**src/rtl/afifo_pkg.sv**
```systemverilog
// Shared defaults and pointer-width helper for the afifo block.
package afifo_pkg;

  localparam int unsigned AFIFO_DATA_WIDTH_DEF = 32;
  localparam int unsigned AFIFO_DEPTH_DEF      = 8;

  // Pointers carry one extra wrap bit above the storage address.
  function automatic int unsigned afifo_ptr_width(input int unsigned depth);
    return $clog2(depth) + 1;
  endfunction

endpackage

```
**src/rtl/afifo_mem.sv**
```systemverilog
// Simple dual-port register array: synchronous write, registered read with enable.
module afifo_mem
  import afifo_pkg::*;
#(
  parameter int unsigned DATA_WIDTH   = AFIFO_DATA_WIDTH_DEF,
  parameter int unsigned AFIFO_DEEPTH = AFIFO_DEPTH_DEF,
  localparam int unsigned ADDR_W      = $clog2(AFIFO_DEEPTH)
) (
  input  logic                  clk,
  input  logic                  rst,
  input  logic                  we,
  input  logic [ADDR_W-1:0]     waddr,
  input  logic [DATA_WIDTH-1:0] wdata,
  input  logic                  re,
  input  logic [ADDR_W-1:0]     raddr,
  output logic [DATA_WIDTH-1:0] rdata
);

  logic [DATA_WIDTH-1:0] mem_q [AFIFO_DEEPTH];
  logic [DATA_WIDTH-1:0] rdata_q;

  // Storage is deliberately left out of reset.
  always_ff @(posedge clk) begin
    if (we) begin
      mem_q[waddr] <= wdata;
    end
  end

  always_ff @(posedge clk) begin
    if (rst) begin
      rdata_q <= '0;
    end else if (re) begin
      rdata_q <= mem_q[raddr];
    end
  end

  assign rdata = rdata_q;

endmodule

```
**src/rtl/afifo.sv**
```systemverilog
// Single-clock FIFO with AFIFO-style wr_/rd_ naming.
// Optional sticky overflow/underflow flags enabled by defining AFIFO_ERR_FLAGS_EN.
module afifo
  import afifo_pkg::*;
#(
  parameter int unsigned DATA_WIDTH   = AFIFO_DATA_WIDTH_DEF,
  parameter int unsigned AFIFO_DEEPTH = AFIFO_DEPTH_DEF
) (
  input  logic                  clk,
  input  logic                  rst,
  input  logic                  wr_en,
  input  logic [DATA_WIDTH-1:0] wdata,
  input  logic                  rd_en,
  output logic [DATA_WIDTH-1:0] rdata,
  output logic                  wr_full,
  output logic                  rd_empty
`ifdef AFIFO_ERR_FLAGS_EN
  ,
  output logic                  wr_ovf,
  output logic                  rd_udf
`endif
);

  localparam int unsigned PTR_W  = afifo_ptr_width(AFIFO_DEEPTH);
  localparam int unsigned ADDR_W = PTR_W - 1;
  localparam logic [PTR_W-1:0] PtrOne = PTR_W'(1);

  logic [PTR_W-1:0] wptr_q, wptr_d;
  logic [PTR_W-1:0] rptr_q, rptr_d;
  logic             wr_accept, rd_accept;

  // Same address with opposite wrap bits means the writer is a full lap ahead.
  assign rd_empty = (wptr_q == rptr_q);
  assign wr_full  = (wptr_q[ADDR_W] != rptr_q[ADDR_W]) &&
                    (wptr_q[ADDR_W-1:0] == rptr_q[ADDR_W-1:0]);

  assign wr_accept = wr_en && !wr_full;
  assign rd_accept = rd_en && !rd_empty;

  always_comb begin
    wptr_d = wptr_q;
    rptr_d = rptr_q;
    if (wr_accept) begin
      wptr_d = wptr_q + PtrOne;
    end
    if (rd_accept) begin
      rptr_d = rptr_q + PtrOne;
    end
  end

  always_ff @(posedge clk) begin
    if (rst) begin
      wptr_q <= '0;
      rptr_q <= '0;
    end else begin
      wptr_q <= wptr_d;
      rptr_q <= rptr_d;
    end
  end

  afifo_mem #(
    .DATA_WIDTH  (DATA_WIDTH),
    .AFIFO_DEEPTH(AFIFO_DEEPTH)
  ) u_mem (
    .clk  (clk),
    .rst  (rst),
    .we   (wr_accept),
    .waddr(wptr_q[ADDR_W-1:0]),
    .wdata(wdata),
    .re   (rd_accept),
    .raddr(rptr_q[ADDR_W-1:0]),
    .rdata(rdata)
  );

`ifdef AFIFO_ERR_FLAGS_EN
  logic wr_ovf_q, rd_udf_q;

  always_ff @(posedge clk) begin
    if (rst) begin
      wr_ovf_q <= 1'b0;
      rd_udf_q <= 1'b0;
    end else begin
      if (wr_en && wr_full) begin
        wr_ovf_q <= 1'b1;
      end
      if (rd_en && rd_empty) begin
        rd_udf_q <= 1'b1;
      end
    end
  end

  assign wr_ovf = wr_ovf_q;
  assign rd_udf = rd_udf_q;
`endif

endmodule

```
**config.mk**
```make
export PLATFORM = asap7
export DESIGN_NAME = afifo
export DESIGN_NICKNAME = d
export VERILOG_FILES = /design/src/rtl/afifo_pkg.sv /design/src/rtl/afifo_mem.sv /design/src/rtl/afifo.sv
export SDC_FILE = /design/constraint.sdc
export NUM_CORES = 1
export LEC_CHECK = 0
export ABC_CLOCK_PERIOD_IN_PS = 1030
export BUFFER_PORTS_ARGS = -buffer_cell BUFx4_ASAP7_75t_R
export CORE_MARGIN = 1.5
export CORE_UTILIZATION = 58
export CORNER = WC
export DETAILED_ROUTE_END_ITERATION = 7
export PLACE_DENSITY = 0.78
export SLEW_MARGIN = 30
export SYNTH_ARGS = -nofsm -noshare
export SYNTH_HDL_FRONTEND = slang
export SYNTH_SLANG_ARGS = --single-unit
```
**constraint.sdc**
```tcl
# times in ps, capacitances in fF
create_clock -name clk -period 1030 [get_ports clk]
set_clock_uncertainty 20 [all_clocks]
set_input_delay 206 -clock clk [delete_from_list [all_inputs] [get_ports clk]]
set_output_delay 206 -clock clk [all_outputs]
set_load 5 [all_outputs]
```
==> flow_summary.json, run 1 <==
{
  "status": "completed",
  "critPathCapture": "wr_full",
  "clk_pin_slew_ps": 22,
  "worstMarginPinSlew_ps": 222,
  "clock_path_buffers": 3,
  "maxSlewViolCount": 0,
  "antenna_left": 0,
  "worst_setup_path_start_kind": "register",
  "layout.cells.non_filler": 1833,
  "area_growth_pct": 7.23,
  "hp-class": "register to register",
  "yosysTopAreaCellShare": 0.434,
  "grt_setup_unrepaired": "no",
  "multi_input_area_um2": 85.7,
  "required_ps": 804,
  "diodes": 0,
  "avgSynthCellArea_um2": 0.118,
  "cp-end-kind": "output pin",
  "m2Wirelength_mm": 1.55,
  "ys_seq_area_frac": 0.434,
  "start_util": 0.586,
  "slowest_stage": "DFFHQNx2",
  "finalSetupViolCount": 0,
  "dieArea_um2": 463,
  "r2r-end": "u_mem.mem_q[0][6]$_DFFE_PP_",
  "synth-seq-cells": 296,
  "hpwl_mm": 2.57,
  "rrSetupSlack_ps": 332,
  "root_buffer": "BUFx4",
  "ctsResizeCount": 0,
  "critical_path_depth": 5,
  "crit_start": "rptr_q[2]$_SDFFE_PP0P_",
  "p_leak_nw": 2820,
  "whs_ps": 74.6,
  "drtIter0Drc": 424,
  "hold_viol": 0,
  "setup.worst_path.class": "register to output pin",
  "cts_tree": "done",
  "drive_gt1_frac": 0.197,
  "tns_ps": 0,
  "postCtsSetupBuffers": 0,
  "core_area_um2": 339,
  "grt_pass1_vias": 12500,
  "dieWidth_um": 21.5,
  "grt_remaining_overflow": 0,
  "drt_wl_total_mm": 4.27,
  "m4_length_um": 573,
  "place_ws_ps": 343,
  "ys_top_cells_by_count": "296 x DFFHQNx1, 296 x INVx1, 264 x AND3x1",
  "r2r-start": "rptr_q[2]$_SDFFE_PP0P_",
  "clock.fmax_ghz": 1.21,
  "hold_buffers": 0,
  "yosys.area.top_type": "DFFHQNx1",
  "wl_m3_mm": 2.03,
  "hold_start": "u_mem.rdata[16]$_SDFFE_PP0P_",
  "drc_errors": 0,
  "synth_area_um2": 199,
  "async_flop_share": 0,
  "regArea_um2": 86.4,
  "finalCriticalPeriod_ps": 828,
  "worst_r2r_path_depth": 6,
  "power_density_nw_per_um2": 3470,
  "vias": 14300,
  "path_buf_inv": 3,
  "yosys_warnings": 1,
  "dieHeight_um": 21.5,
  "gp_congestion": 0.547,
  "gr-usage-all-layers": 0.109,
  "cts_max_level": 2,
  "drtPass1Iterations": 4,
  "period_share": 0.804,
  "syn-num-nets": 1714,
  "wl_per_cell_um": 2.33,
  "clk_latency_ps": 136,
  "path_max_fanout": 33,
  "synth_ff_type": "DFFHQNx1",
  "cp_cell_sequence": "XOR2x2 -> OR4x1 -> BUFx4f -> INVx1 -> BUFx4",
  "cp_top_family": "flip-flops",
  "nFillCells": 1667,
  "setup_slack_ps": 202,
  "viasPerCell": 7.79,
  "cp_slowest_stage_delay_ps": 168,
  "cts_made_buffers": 37,
  "yosys-top-cells-area": "DFFHQNx1 43%, AND3x1 12%, AO21x1 12%",
  "pin_count": 70,
  "cap_violations": 0,
  "grt_max_degree": 140,
  "ys_types": 23,
  "io_buffer_count": 69,
  "arrival_ps": 602,
  "postSynthCellCount": 1678,
  "grt_pass1_wl_mm": 6.57,
  "peakVddDrop_uv": 988,
  "numClockSinks": 296,
  "fin_nets": 1716,
  "placedCellCount": 1763,
  "rows": 68,
  "slew_headroom": 0.308
}
[per-layer routing]
layer	part of all wire	GRT usage
M2	0.36	0.268
M5	0.027	0.0230
M6	0	0
M4	0.13	0.0242
M3	0.48	0.217
M7	0	0
[through the flow]
step	area (um2)	util	total power, mW
final	213	0.628	0.740
after global routing	213	0.628	0.761
after CTS	210	0.620	0.738
after detailed placement	202	0.596	0.545
after global placement	198	0.584	0.538
after floorplan	199	-	0.520
[final cells by class]
type | count | area share
Multi-Input combinational cell | 917 | 0.402
Tap cell | 136 | 0.0186
Timing Repair Buffer | 131 | 0.0747
Clock buffer | 56 | 0.0377
Inverter | 297 | 0.0613
Sequential cell | 296 | 0.405
[worst reg2reg max path, delay by kind of cell (launching register included)]
| family | cells | stage delay, ps |
|---|---|---|
| DFF | 1 | 168 |
| AOI/OAI and AO/OA | 1 | 52 |
| buffers and inverters | 2 | 154 |
| and+or+nand+nor | 2 | 205 |
| xor gates and xnor gates | 1 | 76 |
[logic make-up (layout without fill, tap and decap cells)]
| group | after synthesis | after routing | synth area share |
|---|---|---|---|
| and+or+nand+nor | 485 | 485 | 0.215 |
| buffers and inverters | 465 | 484 | 0.134 |
| AOI/OAI and AO/OA | 427 | 427 | 0.212 |
| DFF | 296 | 296 | 0.434 |
| xor gates and xnor gates | 5 | 5 | 0.00404 |
[power by group]
| part | switching, mW | internal [mW] |
|---|---|---|
| registers | 0.0207 | 0.345 |
| clock network | 0.0902 | 0.112 |
| logic | 0.0803 | 0.0894 |
| total | 0.191 | 0.546 |
[placed cells by master, fill, tap and decap left out, types with 3 or more instances in the layout]
| cell type | count |
|---|---|
| INVx1 | 294 |
| DFFHQNx1 | 293 |
| AND3x1 | 264 |
| AO21x1 | 263 |
| NAND2x1 | 136 |
| OA211x2 | 128 |
| BUFx4 | 75 |
| OR3x1 | 65 |
| BUFx8 | 33 |
| AO32x1 | 32 |
| BUFx2 | 28 |
| BUFx6f | 21 |
| BUFx3 | 9 |
| AND4x1 | 8 |
| BUFx4f | 8 |
| BUFx16f | 6 |
| XOR2x2 | 4 |
| NOR2x1 | 4 |
| NAND2x2 | 3 |
| AND2x2 | 3 |
[sequential cells by signal, indices dropped and copies added (netlist names)]
signal,flops
u_mem.mem_q,256
u_mem.rdata,32
rptr_q,4
wptr_q,4
[worst min path at each step]
stage | depth (start not counted) | end
6_report | 2 | u_mem.rdata[16]$_SDFFE_PP0P_
5_1_grt | 2 | u_mem.rdata[8]$_SDFFE_PP0P_
4_1_cts | 2 | u_mem.rdata[16]$_SDFFE_PP0P_
3_5_place_dp | 2 | u_mem.rdata[16]$_SDFFE_PP0P_
3_3_place_gp | 2 | u_mem.rdata[16]$_SDFFE_PP0P_
2_1_floorplan | 2 | u_mem.mem_q[1][0]$_DFFE_PP_
Note: power is estimated with default switching activity, not from simulation.
==> run 2: changes to the inputs <==
ABC_AREA = 1   (was not set)
ABC_CLOCK_PERIOD_IN_PS = 760   (was 1030)
CORE_UTILIZATION = 57   (was 58)
PLACE_DENSITY = 0.79   (was 0.78)
clock period = 760 ps   (was 1030 ps; I/O delays follow)
==> run 2 against run 1 <==
Register-to-register slack worse by 170 ps. Critical path depth unchanged. Cell count up 18%. Critical path type unchanged.
==> flow_summary.json, run 2 <==
{
  "ys_types": 23,
  "clk_pin_slew_ps": 24,
  "grt_max_degree": 65,
  "cp-end-kind": "output pin",
  "largest_reg_flops": 256,
  "synth-seq-cells": 296,
  "yosys.area.top_type": "DFFHQNx1",
  "drtPass1Iterations": 4,
  "clk_latency_ps": 146,
  "ys_seq_area_frac": 0.340,
  "drive_gt1_frac": 0.140,
  "grt_remaining_overflow": 0,
  "start_util": 0.580,
  "vias": 16400,
  "fin_nets": 2011,
  "hpwl_mm": 3.13,
  "status": "completed",
  "finalSetupViolCount": 0,
  "setup.worst_path.class": "register to output pin",
  "hold_viol": 0,
  "synth.most_common_cell": "OAI21x1",
  "postSynthCellCount": 2000,
  "ys_top_cells_by_count": "424 x OAI21x1, 327 x NAND2x1, 296 x DFFHQNx1",
  "dieHeight_um": 24.1,
  "viasPerCell": 7.61,
  "required_ps": 588,
  "path_max_fanout": 14,
  "async_flop_share": 0,
  "multi_input_area_um2": 142,
  "finalCriticalPeriod_ps": 700,
  "p_clk_frac": 0.244,
  "grt_setup_unrepaired": "no",
  "cap_violations": 0,
  "maxSlewViolCount": 0,
  "finish.utilization": 0.613,
  "tns_ps": 0,
  "synth_area_um2": 254,
  "nFillCells": 2278,
  "setup_slack_ps": 60.3,
  "drc_errors": 0,
  "worst_setup_path_start_kind": "register",
  "drt_wl_total_mm": 5.15,
  "cts_tree": "done",
  "antenna_left": 0,
  "root_buffer": "BUFx4",
  "power_density_nw_per_um2": 4730,
  "pin_count": 70,
  "pwr-share-seq": 0.419,
  "yosys-top-cells-area": "DFFHQNx1 34%, OAI21x1 19%, NAND3x1 12%",
  "rows": 77,
  "syn-num-nets": 2036,
  "worstMarginPinSlew_ps": 241,
  "slew_headroom": 0.246,
  "peakVddDrop_uv": 2310,
  "p_sw_frac": 0.342,
  "postCtsSetupBuffers": 0,
  "regArea_um2": 86.4,
  "period_share": 0.921,
  "mostFrequentLayoutCells": "424 x OAI21x1, 327 x NAND2x1, 293 x DFFHQNx1, 232 x INVx1, 192 x NAND3x1",
  "yosysTopAreaCellShare": 0.340,
  "dieArea_um2": 581,
  "grt_pass1_vias": 15000,
  "avgSynthCellArea_um2": 0.127,
  "whs_ps": 35.2,
  "numClockSinks": 296,
  "cts_max_level": 2,
  "wl_per_cell_um": 2.39,
  "hp-class": "primary input to register",
  "p_leak_nw": 3000,
  "layout.cells.non_filler": 2156,
  "arrival_ps": 528,
  "core_area_um2": 438,
  "clock.fmax_ghz": 1.43,
  "cts_made_buffers": 38,
  "final_area_um2": 268,
  "diodes": 0,
  "gp_congestion": 0.545,
  "total_power_mw": 1.27,
  "pwr-share-comb": 0.336,
  "yosys_warnings": 1,
  "drtIter0Drc": 253,
  "area_growth_pct": 5.68,
  "synth_ff_type": "DFFHQNx1",
  "power.net_switching_uw": 434,
  "final_common_cell": "OAI21x1",
  "dieWidth_um": 24.1,
  "placedCellCount": 2082,
  "place_ws_ps": 182,
  "clock_path_buffers": 3,
  "place_area_um2": 257,
  "regMostFlops": "u_mem.mem_q",
  "intPower_uw": 833,
  "io_buffer_count": 69,
  "grt_pass1_wl_mm": 8.03,
  "gr-usage-all-layers": 0.106
}
run 2: power by group through the flow:
| stage | logic (mW) | registers (mW) | clock network, mW |
|---|---|---|---|
| finish | 0.427 | 0.533 | 0.310 |
| global route | 0.450 | 0.537 | 0.325 |
| CTS | 0.423 | 0.533 | 0.312 |
| detailed placement | 0.422 | 0.545 | 0 |
| global placement | 0.412 | 0.544 | 0 |
| floorplan | 0.368 | 0.539 | 0 |
run 2: logic make-up after synthesis:
kind of cell | count (synthesis) | synth area share
flip-flops | 296 | 0.340
buffers and inverters | 434 | 0.103
XOR/XNOR | 6 | 0.00379
AO/OA/AOI/OAI | 559 | 0.255
AND/OR/NAND/NOR | 705 | 0.298
run 2: final timing paths:
check / from / end / slack [ps] / depth (start not counted)
min reg2reg: u_mem.mem_q[7][4]$_DFFE_PP_ / u_mem.mem_q[7][4]$_DFFE_PP_ / 55 / 1
max reg2reg: rptr_q[2]$_SDFFE_PP0P_ / u_mem.mem_q[0][9]$_DFFE_PP_ / 158 / 7
max: rptr_q[2]$_SDFFE_PP0P_ / rd_empty / 60 / 5
min: rst / wptr_q[0]$_SDFFE_PP0P_ / 35 / 3
run 2: critical path: stages (launching register included):
cell and delay (ps):
DFFHQNx3 166, XOR2x2 77, INVx1 21, NAND2x2 37, NOR2x1 27, BUFx4 53
run 2: layer usage:
layer,global-route usage,routed length (um),part of all wire
M6,0,0,0
M4,0.0257,489,0.095
M2,0.244,1910,0.37
M3,0.224,2620,0.51
M5,0.0212,136,0.026
M7,0,0,0
run 2: layout make-up:
class,instances,area share
clock buffer,67,0.0355
inverter,242,0.0408
multi-input combinational,1270,0.527
sequential,296,0.322
tap,154,0.0167
timing repair buffer,127,0.0581
run 2: repair_timing:
action,in CTS,in global routing
endpoints found under the setup margin,0,0
gates resized for setup,0,0
hold buffers,0,1
hold endpoints to repair,0,2
==> run 3: changes to the inputs <==
GPL_TIMING_DRIVEN = 0   (was not set)
==> run 3 against run 2 <==
Cell count up 4.9%. Setup slack better by 46 ps. Flip-flop and latch count unchanged. Wire length up 14%. Register-to-register slack better by 73 ps. Critical endpoint is now wr_full. Largest power group unchanged. Highest routed layer unchanged.
==> flow_summary.json, run 3 (synthesis gave the netlist of run 2 again) <==
{
  "start_util": 0.580,
  "gp_congestion": 0.592,
  "arrival_ps": 481,
  "fin_nets": 2116,
  "hpwl_mm": 4.28,
  "cp_cell_sequence": "BUFx2 -> XOR2x2 -> INVx1 -> NAND2x2 -> NOR2x1 -> BUFx4",
  "finish.utilization": 0.622,
  "ctsResizeCount": 0,
  "cts_max_level": 2,
  "pin_count": 70,
  "cts_tree": "done",
  "dieWidth_um": 24.1,
  "grt_setup_unrepaired": "no",
  "core_area_um2": 438,
  "root_buffer": "BUFx4",
  "path_max_fanout": 7,
  "dieHeight_um": 24.1,
  "hold_viol": 0,
  "peakVddDrop_uv": 2000,
  "cp-end-kind": "output pin",
  "finalSetupViolCount": 0,
  "place_area_um2": 262,
  "wl_per_cell_um": 2.61,
  "slowest_stage": "DFFHQNx1",
  "cts_made_buffers": 40,
  "period_share": 0.860,
  "r2r-start": "rptr_q[2]$_SDFFE_PP0P_",
  "p_leak_nw": 3000,
  "postCtsSetupBuffers": 0,
  "clock.fmax_ghz": 1.53,
  "mostFrequentLayoutCells": "424 x OAI21x1, 327 x NAND2x1, 296 x DFFHQNx1, 241 x INVx1, 192 x NAND3x1",
  "worst_setup_path_start_kind": "register",
  "grt_remaining_overflow": 0,
  "crit_start": "rptr_q[2]$_SDFFE_PP0P_",
  "rows": 77,
  "largest_reg_flops": 256,
  "area_growth_pct": 7.25,
  "hold_start": "rst",
  "diodes": 0,
  "maxSlewViolCount": 0,
  "status": "completed",
  "hp-class": "primary input to register",
  "grt_pass1_vias": 15800,
  "vias": 17300,
  "power_density_nw_per_um2": 4720,
  "drt_wl_total_mm": 5.90,
  "final_common_cell": "OAI21x1",
  "final_area_um2": 272,
  "setup.worst_path.class": "register to output pin",
  "io_buffer_count": 37,
  "drive_gt1_frac": 0.177,
  "cp_top_family": "buffers and inverters",
  "clk_pin_slew_ps": 23,
  "viasPerCell": 7.64,
  "cp_slowest_stage_delay_ps": 73,
  "drtIter0Drc": 251,
  "tns_ps": 0,
  "cap_violations": 0,
  "total_power_mw": 1.29,
  "grt_max_degree": 11,
  "slew_headroom": 0.417,
  "antenna_left": 0,
  "numClockSinks": 296,
  "grt_pass1_wl_mm": 8.90,
  "regMostFlops": "u_mem.mem_q",
  "drtPass1Iterations": 4,
  "finalCriticalPeriod_ps": 653,
  "whs_ps": 29.6,
  "required_ps": 588,
  "worstMarginPinSlew_ps": 187,
  "clock_path_buffers": 3,
  "dieArea_um2": 581,
  "path_buf_inv": 3,
  "hold_buffers": 0,
  "gr-usage-all-layers": 0.122,
  "drc_errors": 0,
  "clk_latency_ps": 148
}
[run 3: cell count changes in the layout (fill, tap and decap cells not counted), moves of 5 or more]
cell / before / now
BUFx12: 5 / 0
BUFx4: 74 / 45
INVx4: 6 / 0
BUFx2: 24 / 141
BUFx3: 9 / 46
INVx1: 232 / 241
BUFx16f: 6 / 0
[run 3: per-stage QoR]
stage,cells,setup WS [ps]
after floorplan,2000,312
after global placement,2191,231
after detailed placement,2191,227
after CTS,2261,99.7
after global routing,2262,84.3
final,2262,107
[run 3: final timing paths]
kind                            slack [ps]                            to  depth (start not counted)
worst max-delay path                   107                       wr_full                          6
worst min-delay path                    30        rptr_q[0]$_SDFFE_PP0P_                          3
worst max register to register         231  u_mem.rdata[11]$_SDFFE_PP0P_                          8
worst min register to register          55   u_mem.mem_q[7][5]$_DFFE_PP_                          1
[run 3: layer usage]
metal	up-vias	part of all wire	track usage	wire, um
M7	-	0	0	0
M6	0	0	0	0
M5	0	0.030	0.0248	179
M4	148	0.10	0.0295	614
M3	974	0.50	0.252	2930
M2	9637	0.37	0.283	2170
M1	6514	-	-	-
[run 3: report_power, final]
part           switching [mW]  total (mW)  internal, mW
logic                   0.273       0.435         0.161
clock network           0.137       0.320         0.183
registers              0.0406       0.531         0.490
total                   0.451        1.29         0.833
[run 3: worst register-to-register path, stage delays in order (launching register included)]
cell      delay, ps
DFFHQNx1         73
BUFx2            60
XOR2x2           60
INVx1            24
NAND2x2          28
OAI21x1          94
BUFx3            86
NOR2x1           40
NOR2x1           19
[run 3: cell type report]
| class | count | area [um2] |
|---|---|---|
| Buffer | 192 | 15.6 |
| Clock buffer | 69 | 9.77 |
| Clock inverter | 1 | 0.321 |
| Fill cell | 2291 | 165 |
| Inverter | 242 | 10.6 |
| Multi-Input combinational cell | 1270 | 142 |
| Sequential cell | 296 | 86.3 |
| Tap cell | 154 | 4.49 |
| Timing Repair Buffer | 38 | 3.85 |
